[config.mk]
export PLATFORM = asap7
export DESIGN_NAME = relprime_scheduler
export DESIGN_NICKNAME = d
export VERILOG_FILES = /design/src/rtl/relprime_scheduler.sv
export SDC_FILE = /design/constraint.sdc
export NUM_CORES = 1
export LEC_CHECK = 0
export ABC_AREA = 1
export BUFFER_PORTS_ARGS = -buffer_cell BUFx3_ASAP7_75t_R
export CAP_MARGIN = 15
export CORE_UTILIZATION = 35
export CORNER = WC
export DETAILED_ROUTE_END_ITERATION = 8
export GPL_ROUTABILITY_DRIVEN = 0
export HOLD_SLACK_MARGIN = 5.0
export PLACE_DENSITY = 0.59
export REMOVE_ABC_BUFFERS = 1
export SYNTH_ARGS = -nofsm -noshare
export SYNTH_HDL_FRONTEND = slang
export SYNTH_SLANG_ARGS = --single-unit
[constraint.sdc]
# times in ps, capacitances in fF
create_clock -name CLK -period 490 [get_ports CLK]
set_input_delay 49 -clock CLK [delete_from_list [all_inputs] [get_ports CLK]]
set_output_delay 49 -clock CLK [all_outputs]
set_load 3 [all_outputs]
[src/rtl/relprime_scheduler.sv]
// rtl/relprime_scheduler.sv - round-robin front end sharing one relprime processor
//
// Purpose: arbitrates NUM_REQ requesters onto a single relprime processor, launches
// each job with a START_CYCLES-long start pulse, waits for the result (with a
// watchdog) and returns it to the granted requester.
//
// Ports:
//   CLK, reset            clock, synchronous active-high reset
//   req_valid/req_data    per-requester operand requests (data packed DATA_W per lane)
//   req_ready             one-hot accept pulse, combinational in IDLE
//   rsp_valid             one-hot result pulse toward the granted requester
//   rsp_data/rsp_timeout  result word and abort flag, held until the next DONE
//   busy, grant_id        scheduler occupied / current or last granted index
//   proc_*                processor side: operand, constants, start, result, done
module relprime_scheduler #(
    parameter int NUM_REQ      = 4,
    parameter int DATA_W       = 16,
    parameter int START_CYCLES = 4,
    parameter int TIMEOUT      = 65535,
    localparam int ID_W = (NUM_REQ > 1) ? $clog2(NUM_REQ) : 1,
    localparam int SC_W = (START_CYCLES > 1) ? $clog2(START_CYCLES) : 1,
    localparam int WD_W = $clog2(TIMEOUT)
) (
    input  logic                    CLK,
    input  logic                    reset,
    input  logic [NUM_REQ-1:0]      req_valid,
    input  logic [NUM_REQ*DATA_W-1:0] req_data,
    output logic [NUM_REQ-1:0]      req_ready,
    output logic [NUM_REQ-1:0]      rsp_valid,
    output logic [DATA_W-1:0]       rsp_data,
    output logic                    rsp_timeout,
    output logic                    busy,
    output logic [ID_W-1:0]         grant_id,
    output logic [DATA_W-1:0]       proc_register_value,
    output logic [DATA_W-1:0]       proc_decimal_two,
    output logic [DATA_W-1:0]       proc_decimal_one,
    output logic                    proc_start,
    input  logic [DATA_W-1:0]       proc_out,
    input  logic                    proc_done
);

    typedef enum logic [1:0] {
        S_IDLE  = 2'd0,
        S_START = 2'd1,
        S_WAIT  = 2'd2,
        S_DONE  = 2'd3
    } state_t;

    state_t          state;
    logic [ID_W-1:0] rr_ptr;
    logic [SC_W-1:0] start_cnt;
    logic [WD_W-1:0] wd_cnt;
    logic            done_armed;

    logic            gnt_found;
    logic [ID_W-1:0] gnt_idx;
    logic [ID_W:0]   cand;
    logic            done_accept;

    assign proc_decimal_two = DATA_W'(2);
    assign proc_decimal_one = DATA_W'(1);

    // Rotating search starting at rr_ptr; the first valid index found wins.
    always_comb begin
        gnt_found = 1'b0;
        gnt_idx   = '0;
        cand      = '0;
        for (int i = 0; i < NUM_REQ; i++) begin
            cand = {1'b0, rr_ptr} + (ID_W+1)'(i);
            if (cand >= (ID_W+1)'(NUM_REQ)) begin
                cand = cand - (ID_W+1)'(NUM_REQ);
            end
            if (!gnt_found && req_valid[cand[ID_W-1:0]]) begin
                gnt_found = 1'b1;
                gnt_idx   = cand[ID_W-1:0];
            end
        end
    end

    // Gated by reset so no accept is signalled while the FSM is being cleared.
    assign req_ready = (state == S_IDLE && gnt_found && !reset)
                     ? (NUM_REQ'(1) << gnt_idx) : '0;
    assign rsp_valid = (state == S_DONE) ? (NUM_REQ'(1) << grant_id) : '0;
    assign busy      = (state != S_IDLE);

    // A done level left over from the previous job is ignored until the
    // processor has been seen with done low during this job.
    assign done_accept = proc_done && done_armed;

    always_ff @(posedge CLK) begin
        if (reset) begin
            state               <= S_IDLE;
            rr_ptr              <= '0;
            start_cnt           <= '0;
            wd_cnt              <= '0;
            done_armed          <= 1'b0;
            rsp_data            <= '0;
            rsp_timeout         <= 1'b0;
            grant_id            <= '0;
            proc_register_value <= '0;
            proc_start          <= 1'b0;
        end else begin
            case (state)
                S_IDLE: begin
                    if (gnt_found) begin
                        proc_register_value <= req_data[gnt_idx*DATA_W +: DATA_W];
                        grant_id            <= gnt_idx;
                        rr_ptr              <= (gnt_idx == ID_W'(NUM_REQ-1)) ? '0 : gnt_idx + 1'b1;
                        proc_start          <= 1'b1;
                        start_cnt           <= '0;
                        done_armed          <= 1'b0;
                        state               <= S_START;
                    end
                end
                S_START: begin
                    if (!proc_done) begin
                        done_armed <= 1'b1;
                    end
                    if (start_cnt == SC_W'(START_CYCLES-1)) begin
                        proc_start <= 1'b0;
                        wd_cnt     <= '0;
                        state      <= S_WAIT;
                    end else begin
                        start_cnt <= start_cnt + 1'b1;
                    end
                end
                S_WAIT: begin
                    if (!proc_done) begin
                        done_armed <= 1'b1;
                    end
                    if (done_accept) begin
                        rsp_data    <= proc_out;
                        rsp_timeout <= 1'b0;
                        state       <= S_DONE;
                    end else if (wd_cnt == WD_W'(TIMEOUT-1)) begin
                        rsp_data    <= '0;
                        rsp_timeout <= 1'b1;
                        state       <= S_DONE;
                    end else begin
                        wd_cnt <= wd_cnt + 1'b1;
                    end
                end
                S_DONE: begin
                    state <= S_IDLE;
                end
                default: begin
                    state <= S_IDLE;
                end
            endcase
        end
    end

endmodule

==> results of run 1 <==
==> layer usage <==
| metal | wire, um | vias up |
|---|---|---|
| M3 | 706 | 286 |
| M7 | 0 | - |
| M2 | 565 | 2690 |
| M5 | 43 | 0 |
| M6 | 0 | 0 |
| M1 | - | 2219 |
| M4 | 204 | 56 |
==> through the flow <==
step	utilization	TNS, ps
final	0.505	-1245
after global routing	0.505	-1734
after CTS	0.496	-1381
after detailed placement	0.449	-405
after global placement	0.449	-331
after floorplan	-	-11925
==> power breakdown <==
part	internal (mW)	switching [mW]	total [mW]
Sequential	0.139	0.00573	0.145
Clock	0.0535	0.0484	0.102
Combinational	0.245	0.267	0.514
Total	0.438	0.321	0.760
==> logic make-up (layout without fill, tap and decap cells) <==
| logic type | after synthesis | in the layout | synth area share |
|---|---|---|---|
| AO/OA/AOI/OAI | 135 | 135 | 0.257 |
| AND/OR/NAND/NOR | 216 | 216 | 0.317 |
| buffers and inverters | 152 | 364 | 0.137 |
| other | 2 | 32 | 0.00137 |
| XOR/XNOR | 7 | 7 | 0.0176 |
| flip-flops | 59 | 59 | 0.270 |
==> layout by cell type, fill, tap and decap left out, drive strengths merged <==
cell and instances:
AND2 42, AO22 1, XNOR2 1, AND5 1, OR3 3, NOR3 2, OAI21 39, AND4 3
AOI22 1, AND3 17, INV 97, NAND3 15, AOI21 37, DFFHQN 59, OA21 13, BUF 267
AOI211 12, AO21 13, AO32 1, XOR2 6, OAI22 16, NOR2 53, OA211 2, TIELO 30
TIEHI 2, NAND2 80
==> final cells by class <==
type / count / area, um^2 / area share
multi-input combinational: 358 / 38.8 / 0.432
inverter: 92 / 4.20 / 0.0468
tap: 98 / 2.86 / 0.0318
sequential: 59 / 17.2 / 0.192
tie: 32 / 1.40 / 0.0156
clock inverter: 5 / 0.496 / 0.00552
timing repair buffer: 256 / 23.3 / 0.260
clock buffer: 11 / 1.56 / 0.0174
==> state kept, by name, summed over array words and instances, names as in the netlist <==
name / flops
rsp_timeout: 1
rr_ptr: 2
proc_start: 1
wd_cnt: 16
grant_id: 2
state: 2
proc_register_value: 16
start_cnt: 2
rsp_data: 16
done_armed: 1
==> worst max-delay path, delay by kind of cell, from the launching register on <==
| kind | cells | cell delay [ps] |
|---|---|---|
| AOI/OAI and AO/OA | 2 | 44 |
| buffers and inverters | 4 | 138 |
| and+or+nand+nor | 3 | 108 |
| DFF | 1 | 91 |
| xor gates and xnor gates | 1 | 55 |
==> what timing repair did <==
item	CTS	global route
setup buffers	24	8
setup endpoints to repair	22	28
gates resized for setup	56	27
endpoints found under the hold margin	34	5
gates cloned	3	1
hold buffers	31	5
pin swaps	26	31
==> worst paths after layout <==
check | startpoint | end | slack (ps) | cells after the start
max reg2reg | rr_ptr[0] | proc_register_value[8] | -78 | 16
min reg2reg | proc_start | proc_start | 98 | 2
min | req_data[41] | proc_register_value[9] | 10 | 5
max | rr_ptr[0] | req_ready[1] | -89 | 10
==> impl_metrics.env, run 1 <==
export IMPL_yosys_cell_types_count=30
export IMPL_cpPeakStageDelay_ps=91
export IMPL_violations="setup timing"
export IMPL_grt_pass1_wl_um=2440
export IMPL_die_w_um=15.5
export IMPL_max_vdd_ir_drop_mv=3.37
export IMPL_period_share=1.18
export IMPL_tightest_slew_ps=135
export IMPL_htree_levels=3
export IMPL_synth_ff_type="DFFHQNx1"
export IMPL_grt_pass1_vias=5208
export IMPL_hold_ws_ps=9.84
export IMPL_start_kind="flop"
export IMPL_final_layout_size_suffix_gt1_frac=0.439
export IMPL_critPathKind="reg2out"
export IMPL_cp_arrival_ps=530
export IMPL_max_cap_violations=0
export IMPL_final_net_count=895
export IMPL_vias_per_cell=5.76
export IMPL_syn_inst=571
export IMPL_clockRootBuffer="BUFx4"
export IMPL_synthesis_area_um2=63.7
export IMPL_detailed_place_hpwl_um=1170
export IMPL_dr_pass1_iters=3
export IMPL_setup_ws_ps=-89.4
export IMPL_drtIter0Drc=107
export IMPL_hold_violations=0
export IMPL_grt_util_m3=0.152
export IMPL_gr_total_overflow=0
export IMPL_dr_total_vias=5251
export IMPL_pwr_density_cell_nw_per_um2=8470
export IMPL_m4_usage=0.0531
export IMPL_outcome="finished with violations"
export IMPL_crit_chain="BUFx3 > XOR2x2 > OAI21x1 > NAND2x2 > BUFx6f > OAI21x1 > BUFx3 > AND3x4 > AND2x2 > BUFx6f"
export IMPL_cts_buffer_depth=2
export IMPL_post_route_min_period_ps=579
export IMPL_path_max_fanout=5
export IMPL_ios=164
export IMPL_crit_path_end_kind="primary output"
export IMPL_diodes=0
export IMPL_synth_common_cells="INVx1 (90), NAND2x1 (80), DFFHQNx1 (59)"
export IMPL_drcViolationCount=0
export IMPL_syn_avg_cell_area_um2=0.112
export IMPL_placed_area_um2=79.9
export IMPL_finalNonFillerCells=911
export IMPL_n_fill_cell=919
export IMPL_rsz0062_at_grt="yes"
export IMPL_grt_max_degree=28
export IMPL_num_rows=49
export IMPL_drtAntennaViolNets=0
export IMPL_start_util=0.358
export IMPL_slew_headroom=0.578
export IMPL_report_final_slew_viol_count=0
export IMPL_wl_per_cell_um=1.67
export IMPL_cp_data_required_time_ps=441
export IMPL_area_growth_pct=40.9
export IMPL_grt_use_m2=0.159
export IMPL_post_place_ws_ps=-23.0
export IMPL_hp_class="in2reg"
export IMPL_cts_tree="done"
export IMPL_yosysMostFrequentCell="INVx1"
export IMPL_die_y_um=15.5
export IMPL_synth_seq_cells=59
export IMPL_leakagePower_nw=1230
export IMPL_critPathSlowestCell="DFFHQNx1"
export IMPL_synth_area_leaders="DFFHQNx1 (27%), NAND2x1 (11%), NOR2x1 (7.3%), OAI21x1 (7.1%), AOI21x1 (6.8%)"
export IMPL_core_area_um2=178
export IMPL_grt_total_usage=0.0780
export IMPL_p_total_uw=760
export IMPL_routed_wl_um=1520
export IMPL_synth_top_area_frac=0.270
export IMPL_seq_area_frac_synth=0.270
export IMPL_yosysTopAreaCell="DFFHQNx1"
export IMPL_io_buffers=131
export IMPL_cts_sinks=59
export IMPL_setup_violations=22
export IMPL_clk_pin_slew_worst_paths_ps=35
export IMPL_cts_buffers_inserted=9
export IMPL_design_area_um2=89.8
export IMPL_clock_fmax_mhz=1730
export IMPL_yosys_warnings=1
export IMPL_dieArea_um2=240
export IMPL_grt_busiest_layer="M2"
export IMPL_finClkSkew_ps=6.22
export IMPL_placed_cells=831
export IMPL_clock_latency_ps=93
export IMPL_ys_async_sr_fraction=0
Note: power is estimated with default switching activity, not from simulation.
==> run 2: changes to the inputs <==
- ABC_AREA: 1 -> 0
- CORE_UTILIZATION: 35 -> 45
- PLACE_DENSITY: 0.59 -> 0.73
==> impl_metrics.env, run 2 <==
export IMPL_cts_buffers_inserted=9
export IMPL_wl_m4_um=186
export IMPL_outcome="complete, no violations"
export IMPL_final_common_cell="BUFx3"
export IMPL_die_w_um=13.7
export IMPL_synth_top_area_frac=0.277
export IMPL_drcViolationCount=0
export IMPL_hold_violations=0
export IMPL_slew_headroom=0.427
export IMPL_ios=164
export IMPL_dr_total_vias=5256
export IMPL_wl_m2_um=571
export IMPL_timing_rr_end="proc_register_value[14]"
export IMPL_synth_common_cells="BUFx2 (68), DFFHQNx1 (59), INVx1 (56)"
export IMPL_start_kind="flop"
export IMPL_tightest_slew_ps=183
export IMPL_reg2reg_from="rr_ptr[1]"
export IMPL_seq_area_frac_synth=0.277
export IMPL_cts_sinks=59
export IMPL_vias_per_cell=7.00
export IMPL_cp_arrival_ps=430
export IMPL_path_max_fanout=5
export IMPL_clock_latency_ps=90
export IMPL_cts_tree="done"
export IMPL_clockRootBuffer="BUFx4"
export IMPL_period_share=0.977
export IMPL_synth_seq_cells=59
export IMPL_layout_common_cells="BUFx3 (133), DFFHQNx1 (59), INVx1 (56), BUFx2 (53), OA211x2 (46)"
export IMPL_reg_largest_list="proc_register_value: 16 flops, rsp_data: 16 flops, wd_cnt: 16 flops"
export IMPL_finClkSkew_ps=6.64
export IMPL_grt_pass1_vias=5043
export IMPL_yosys_cell_types_count=33
export IMPL_rsz0062_at_grt="yes"
export IMPL_yosysMostFrequentCell="BUFx2"
export IMPL_cts_buffer_depth=2
export IMPL_gr_total_overflow=0
export IMPL_final_net_count=747
export IMPL_grt_pass1_wl_um=2430
export IMPL_cp_data_required_time_ps=441
export IMPL_max_cap_violations=0
export IMPL_post_route_min_period_ps=479
export IMPL_synthesis_area_um2=62.1
export IMPL_drtAntennaViolNets=0
export IMPL_clk_pin_slew_worst_paths_ps=31
export IMPL_hp_class="in2reg"
export IMPL_syn_avg_cell_area_um2=0.123
export IMPL_yosysTopAreaCell="DFFHQNx1"
export IMPL_leakagePower_nw=1020
export IMPL_min_to="rsp_data[9]"
export IMPL_report_final_slew_viol_count=0
export IMPL_fin_util=0.579
export IMPL_dieArea_um2=189
export IMPL_htree_levels=3
export IMPL_grt_max_degree=20
export IMPL_final_layout_size_suffix_gt1_frac=0.499
export IMPL_grt_total_usage=0.0988
export IMPL_core_area_um2=136
export IMPL_dr_pass1_iters=4
export IMPL_drtIter0Drc=119
export IMPL_diodes=0
export IMPL_setup_violations=0
export IMPL_syn_inst=504
export IMPL_wl_per_cell_um=2.05
export IMPL_wl_m3_um=693
export IMPL_p_total_uw=347
export IMPL_start_util=0.456
export IMPL_min_delay_start="proc_out[9]"
export IMPL_clock_fmax_mhz=2090
export IMPL_io_buffers=131
export IMPL_die_y_um=13.7
export IMPL_area_growth_pct=26.9
export IMPL_holdPathStages=4
export IMPL_pwr_density_cell_nw_per_um2=4400
export IMPL_placed_area_um2=73.5
export IMPL_crit_path_end_kind="primary output"
export IMPL_ys_async_sr_fraction=0
export IMPL_max_vdd_ir_drop_mv=1.58
export IMPL_detailed_place_hpwl_um=1160
export IMPL_design_area_um2=78.8
export IMPL_r2r_setup_slack_ps=48
export IMPL_num_rows=43
export IMPL_routed_wl_um=1540
export IMPL_synth_ff_type="DFFHQNx1"
export IMPL_yosys_warnings=1
export IMPL_critPathKind="reg2out"
export IMPL_synth_area_leaders="DFFHQNx1 (28%), OA31x2 (11%), OA211x2 (8.6%), BUFx2 (8.0%), AO21x1 (5.5%)"
export IMPL_n_fill_cell=665
export IMPL_reg2regPathDepth=6
-- run 2: what timing repair did --
item                       in CTS  in global routing
hold buffers                   18                  0
pin swaps                       2                  2
hold endpoints to repair       18                  0
setup endpoints to repair       4                  4
setup buffers                   4                 11
gates cloned                    0                  0
resized for setup               5                  4
-- run 2: cell families (layout without fill, tap and decap cells) --
| kind of cell | count (synthesis) | in the layout | share of synthesized area |
|---|---|---|---|
| other cells | 2 | 32 | 0.00141 |
| xor+xnor | 5 | 5 | 0.0129 |
| flops | 59 | 59 | 0.277 |
| buf+inv | 128 | 259 | 0.128 |
| compound gates | 202 | 202 | 0.425 |
| simple gates | 108 | 108 | 0.156 |
-- run 2: worst max-delay path by stage --
stage	startpoint	end	slack [ps]	cells after the start
6_report	rr_ptr[1]	req_ready[2]	11	5
5_1_grt	rr_ptr[1]	req_ready[2]	-2	5
4_1_cts	rr_ptr[1]	req_ready[2]	1	5
3_5_place_dp	req_valid[3]	req_ready[2]	49	6
3_3_place_gp	req_valid[3]	req_ready[2]	53	6
2_1_floorplan	rr_ptr[1]	req_ready[0]	-48	4
-- run 2: per-stage QoR --
step                      setup WS, ps  instances  setup TNS (ps)  hold WS [ps]
after floorplan                  -48.2        463            -939          40.3
after global placement            53.2        702               0          79.8
after detailed placement          48.8        702               0          79.3
after CTS                         1.29        740               0          15.6
after global routing             -1.89        751           -2.82          12.9
final                             11.1        751               0          17.3
-- run 2: area by class of cell --
type / instances / area, um^2 / area share
inverters: 57 / 2.51 / 0.0318
multi-input cells: 315 / 37.0 / 0.469
flip-flops and latches: 59 / 17.2 / 0.218
repair buffers: 186 / 15.6 / 0.199
tie cells: 32 / 1.40 / 0.0178
clock buffers: 16 / 2.55 / 0.0324
well taps: 86 / 2.51 / 0.0318
-- run 2: worst max-delay path: stages, from the launching register on --
cell and delay (ps):
DFFHQNx1 113, INVx1 48, AO21x1 45, AO221x2 64
AND2x2 38, BUFx3 32
-- run 2: power by group --
part / switching [mW] / internal, mW
Clock: 0.0417 / 0.0808
Sequential: 0.00290 / 0.121
Combinational: 0.0498 / 0.0502
Total: 0.0944 / 0.252
-- run 2: layer usage --
layer	track usage	up-vias	part of all wire
M1	-	2056	-
M2	0.225	2719	0.37
M3	0.186	382	0.45
M4	0.0325	99	0.12
M5	0.0415	0	0.059
M6	0	0	0
M7	0	-	0
==> run 3: changes to the inputs <==
- CORE_MARGIN: default -> 1.5
- SETUP_SLACK_MARGIN: default -> 20.0
==> impl_metrics.env, run 3 (same netlist as run 2, synthesis figures left out) <==
export IMPL_drcViolationCount=0
export IMPL_grt_pass1_wl_um=2420
export IMPL_crit_path_end_kind="primary output"
export IMPL_clk_pin_slew_worst_paths_ps=31
export IMPL_path_buf_inv=3
export IMPL_clock_fmax_mhz=2170
export IMPL_wl_m3_um=749
export IMPL_cp_data_required_time_ps=441
export IMPL_fin_setup_tns_ps=0
export IMPL_cts_tree="done"
export IMPL_rsz0062_at_grt="yes"
export IMPL_critPathKind="reg2out"
export IMPL_ios=164
export IMPL_detailed_place_hpwl_um=1250
export IMPL_cts_sinks=59
export IMPL_dr_total_vias=5323
export IMPL_design_area_um2=78.2
export IMPL_slew_headroom=0.359
export IMPL_wl_m4_um=190
export IMPL_die_w_um=14.7
export IMPL_path_max_fanout=6
export IMPL_crit_chain="BUFx6f > BUFx6f > OR3x1 > OA211x2 > AND2x2 > BUFx6f"
export IMPL_cpPeakStageDelay_ps=83
export IMPL_crit_family="buffers and inverters"
export IMPL_pwr_density_cell_nw_per_um2=4290
export IMPL_post_route_min_period_ps=462
export IMPL_final_net_count=739
export IMPL_outcome="complete, no violations"
export IMPL_finClkSkew_ps=6.72
export IMPL_routed_wl_um=1620
export IMPL_num_rows=43
export IMPL_critPathSlowestCell="DFFHQNx1"
export IMPL_grt_total_usage=0.0874
export IMPL_die_y_um=14.7
export IMPL_cts_buffer_depth=2
export IMPL_grt_pass1_vias=4872
export IMPL_tightest_slew_ps=205
export IMPL_clock_latency_ps=89
export IMPL_gr_total_overflow=0
export IMPL_setup_violations=0
export IMPL_crit_top_cell="BUFx6f"
export IMPL_hold_violations=0
export IMPL_max_cap_violations=0
export IMPL_wl_m2_um=576
export IMPL_placed_area_um2=73.2
export IMPL_drtAntennaViolNets=0
export IMPL_report_final_slew_viol_count=0
export IMPL_wl_per_cell_um=2.18
export IMPL_max_vdd_ir_drop_mv=1.46
export IMPL_hp_class="in2reg"
export IMPL_io_buffers=131
export IMPL_vias_per_cell=7.16
export IMPL_dr_pass1_iters=4
export IMPL_core_area_um2=136
export IMPL_period_share=0.942
export IMPL_final_layout_size_suffix_gt1_frac=0.495
export IMPL_cp_arrival_ps=413
export IMPL_reg_largest_list="proc_register_value: 16 flops, rsp_data: 16 flops, wd_cnt: 16 flops"
export IMPL_area_growth_pct=26.0
export IMPL_clockRootBuffer="BUFx4"
export IMPL_drtIter0Drc=176
export IMPL_diodes=0
export IMPL_dieArea_um2=217
export IMPL_htree_levels=3
export IMPL_start_kind="flop"
export IMPL_r2r_setup_slack_ps=61
export IMPL_grt_max_degree=23
export IMPL_leakagePower_nw=1010
export IMPL_cts_buffers_inserted=9
export IMPL_start_util=0.456
export IMPL_layout_common_cells="BUFx3 (131), DFFHQNx1 (59), INVx1 (55), OA211x2 (46), BUFx2 (42)"
export IMPL_final_common_cell="BUFx3"
-- run 3: cell count changes in the layout (fill, tap and decap cells not counted) --
cell and delta:
BUFx10 -3, INVx3 +1, INVx1 -1, INVx2 +1, BUFx3 -2, BUFx2 -11
BUFx5 +1, BUFx6f +3, BUFx4f +3
-- run 3: power by group --
group          internal (mW)  leakage, nW  switching (mW)
Sequential             0.121          154         0.00240
Combinational         0.0502          817          0.0509
Clock                 0.0686         42.3          0.0415
Total                  0.239         1010          0.0948
-- run 3: what timing repair did --
action / in CTS / in global routing
pin swaps: 4 / 2
endpoints found under the hold margin: 16 / 0
setup buffers: 10 / 4
hold buffers: 16 / 0
endpoints found under the setup margin: 4 / 4
gates resized for setup: 7 / 4
-- run 3: path summary, 6_finish.rpt --
kind | start | to | depth (start not counted)
setup / recovery | rr_ptr[1] | req_ready[3] | 6
hold / removal | reset | state[1] | 3
setup reg to reg | state[0] | wd_cnt[12] | 5
hold reg to reg | wd_cnt[0] | wd_cnt[0] | 1
-- run 3: worst min-delay path, delay by kind of cell --
kind	cells	cell delay [ps]
AO/OA/AOI/OAI	1	35
buffers and inverters	2	43
-- run 3: routing by layer --
layer,GRT usage,up-vias
M7,0,-
M6,0,0
M5,0.0391,2
M4,0.0288,113
M3,0.173,408
M2,0.186,2760
M1,-,2040
-- run 3: cell type report --
class	count	area, um^2
repair buffers	178	15.3
inverters	57	2.52
tie cells	32	1.40
flip-flops and latches	59	17.2
clock buffers	15	2.22
fillers	680	57.9
clock inverters	1	0.0729
well taps	86	2.51
multi-input cells	315	37.0
-- run 3: metrics by stage --
step | total power, mW | setup WS, ps | utilization | std cells | hold WS, ps
global placement | 0.220 | 56.1 | 0.538 | 697 | 80.9
floorplan | 0.187 | -48.2 | - | 463 | 40.3
finish | 0.335 | 28.2 | 0.575 | 743 | 17.4
detailed placement | 0.221 | 52.7 | 0.538 | 697 | 81.5
global route | 0.344 | 16.3 | 0.575 | 743 | 13.8
CTS | 0.334 | 19.6 | 0.571 | 739 | 15.0
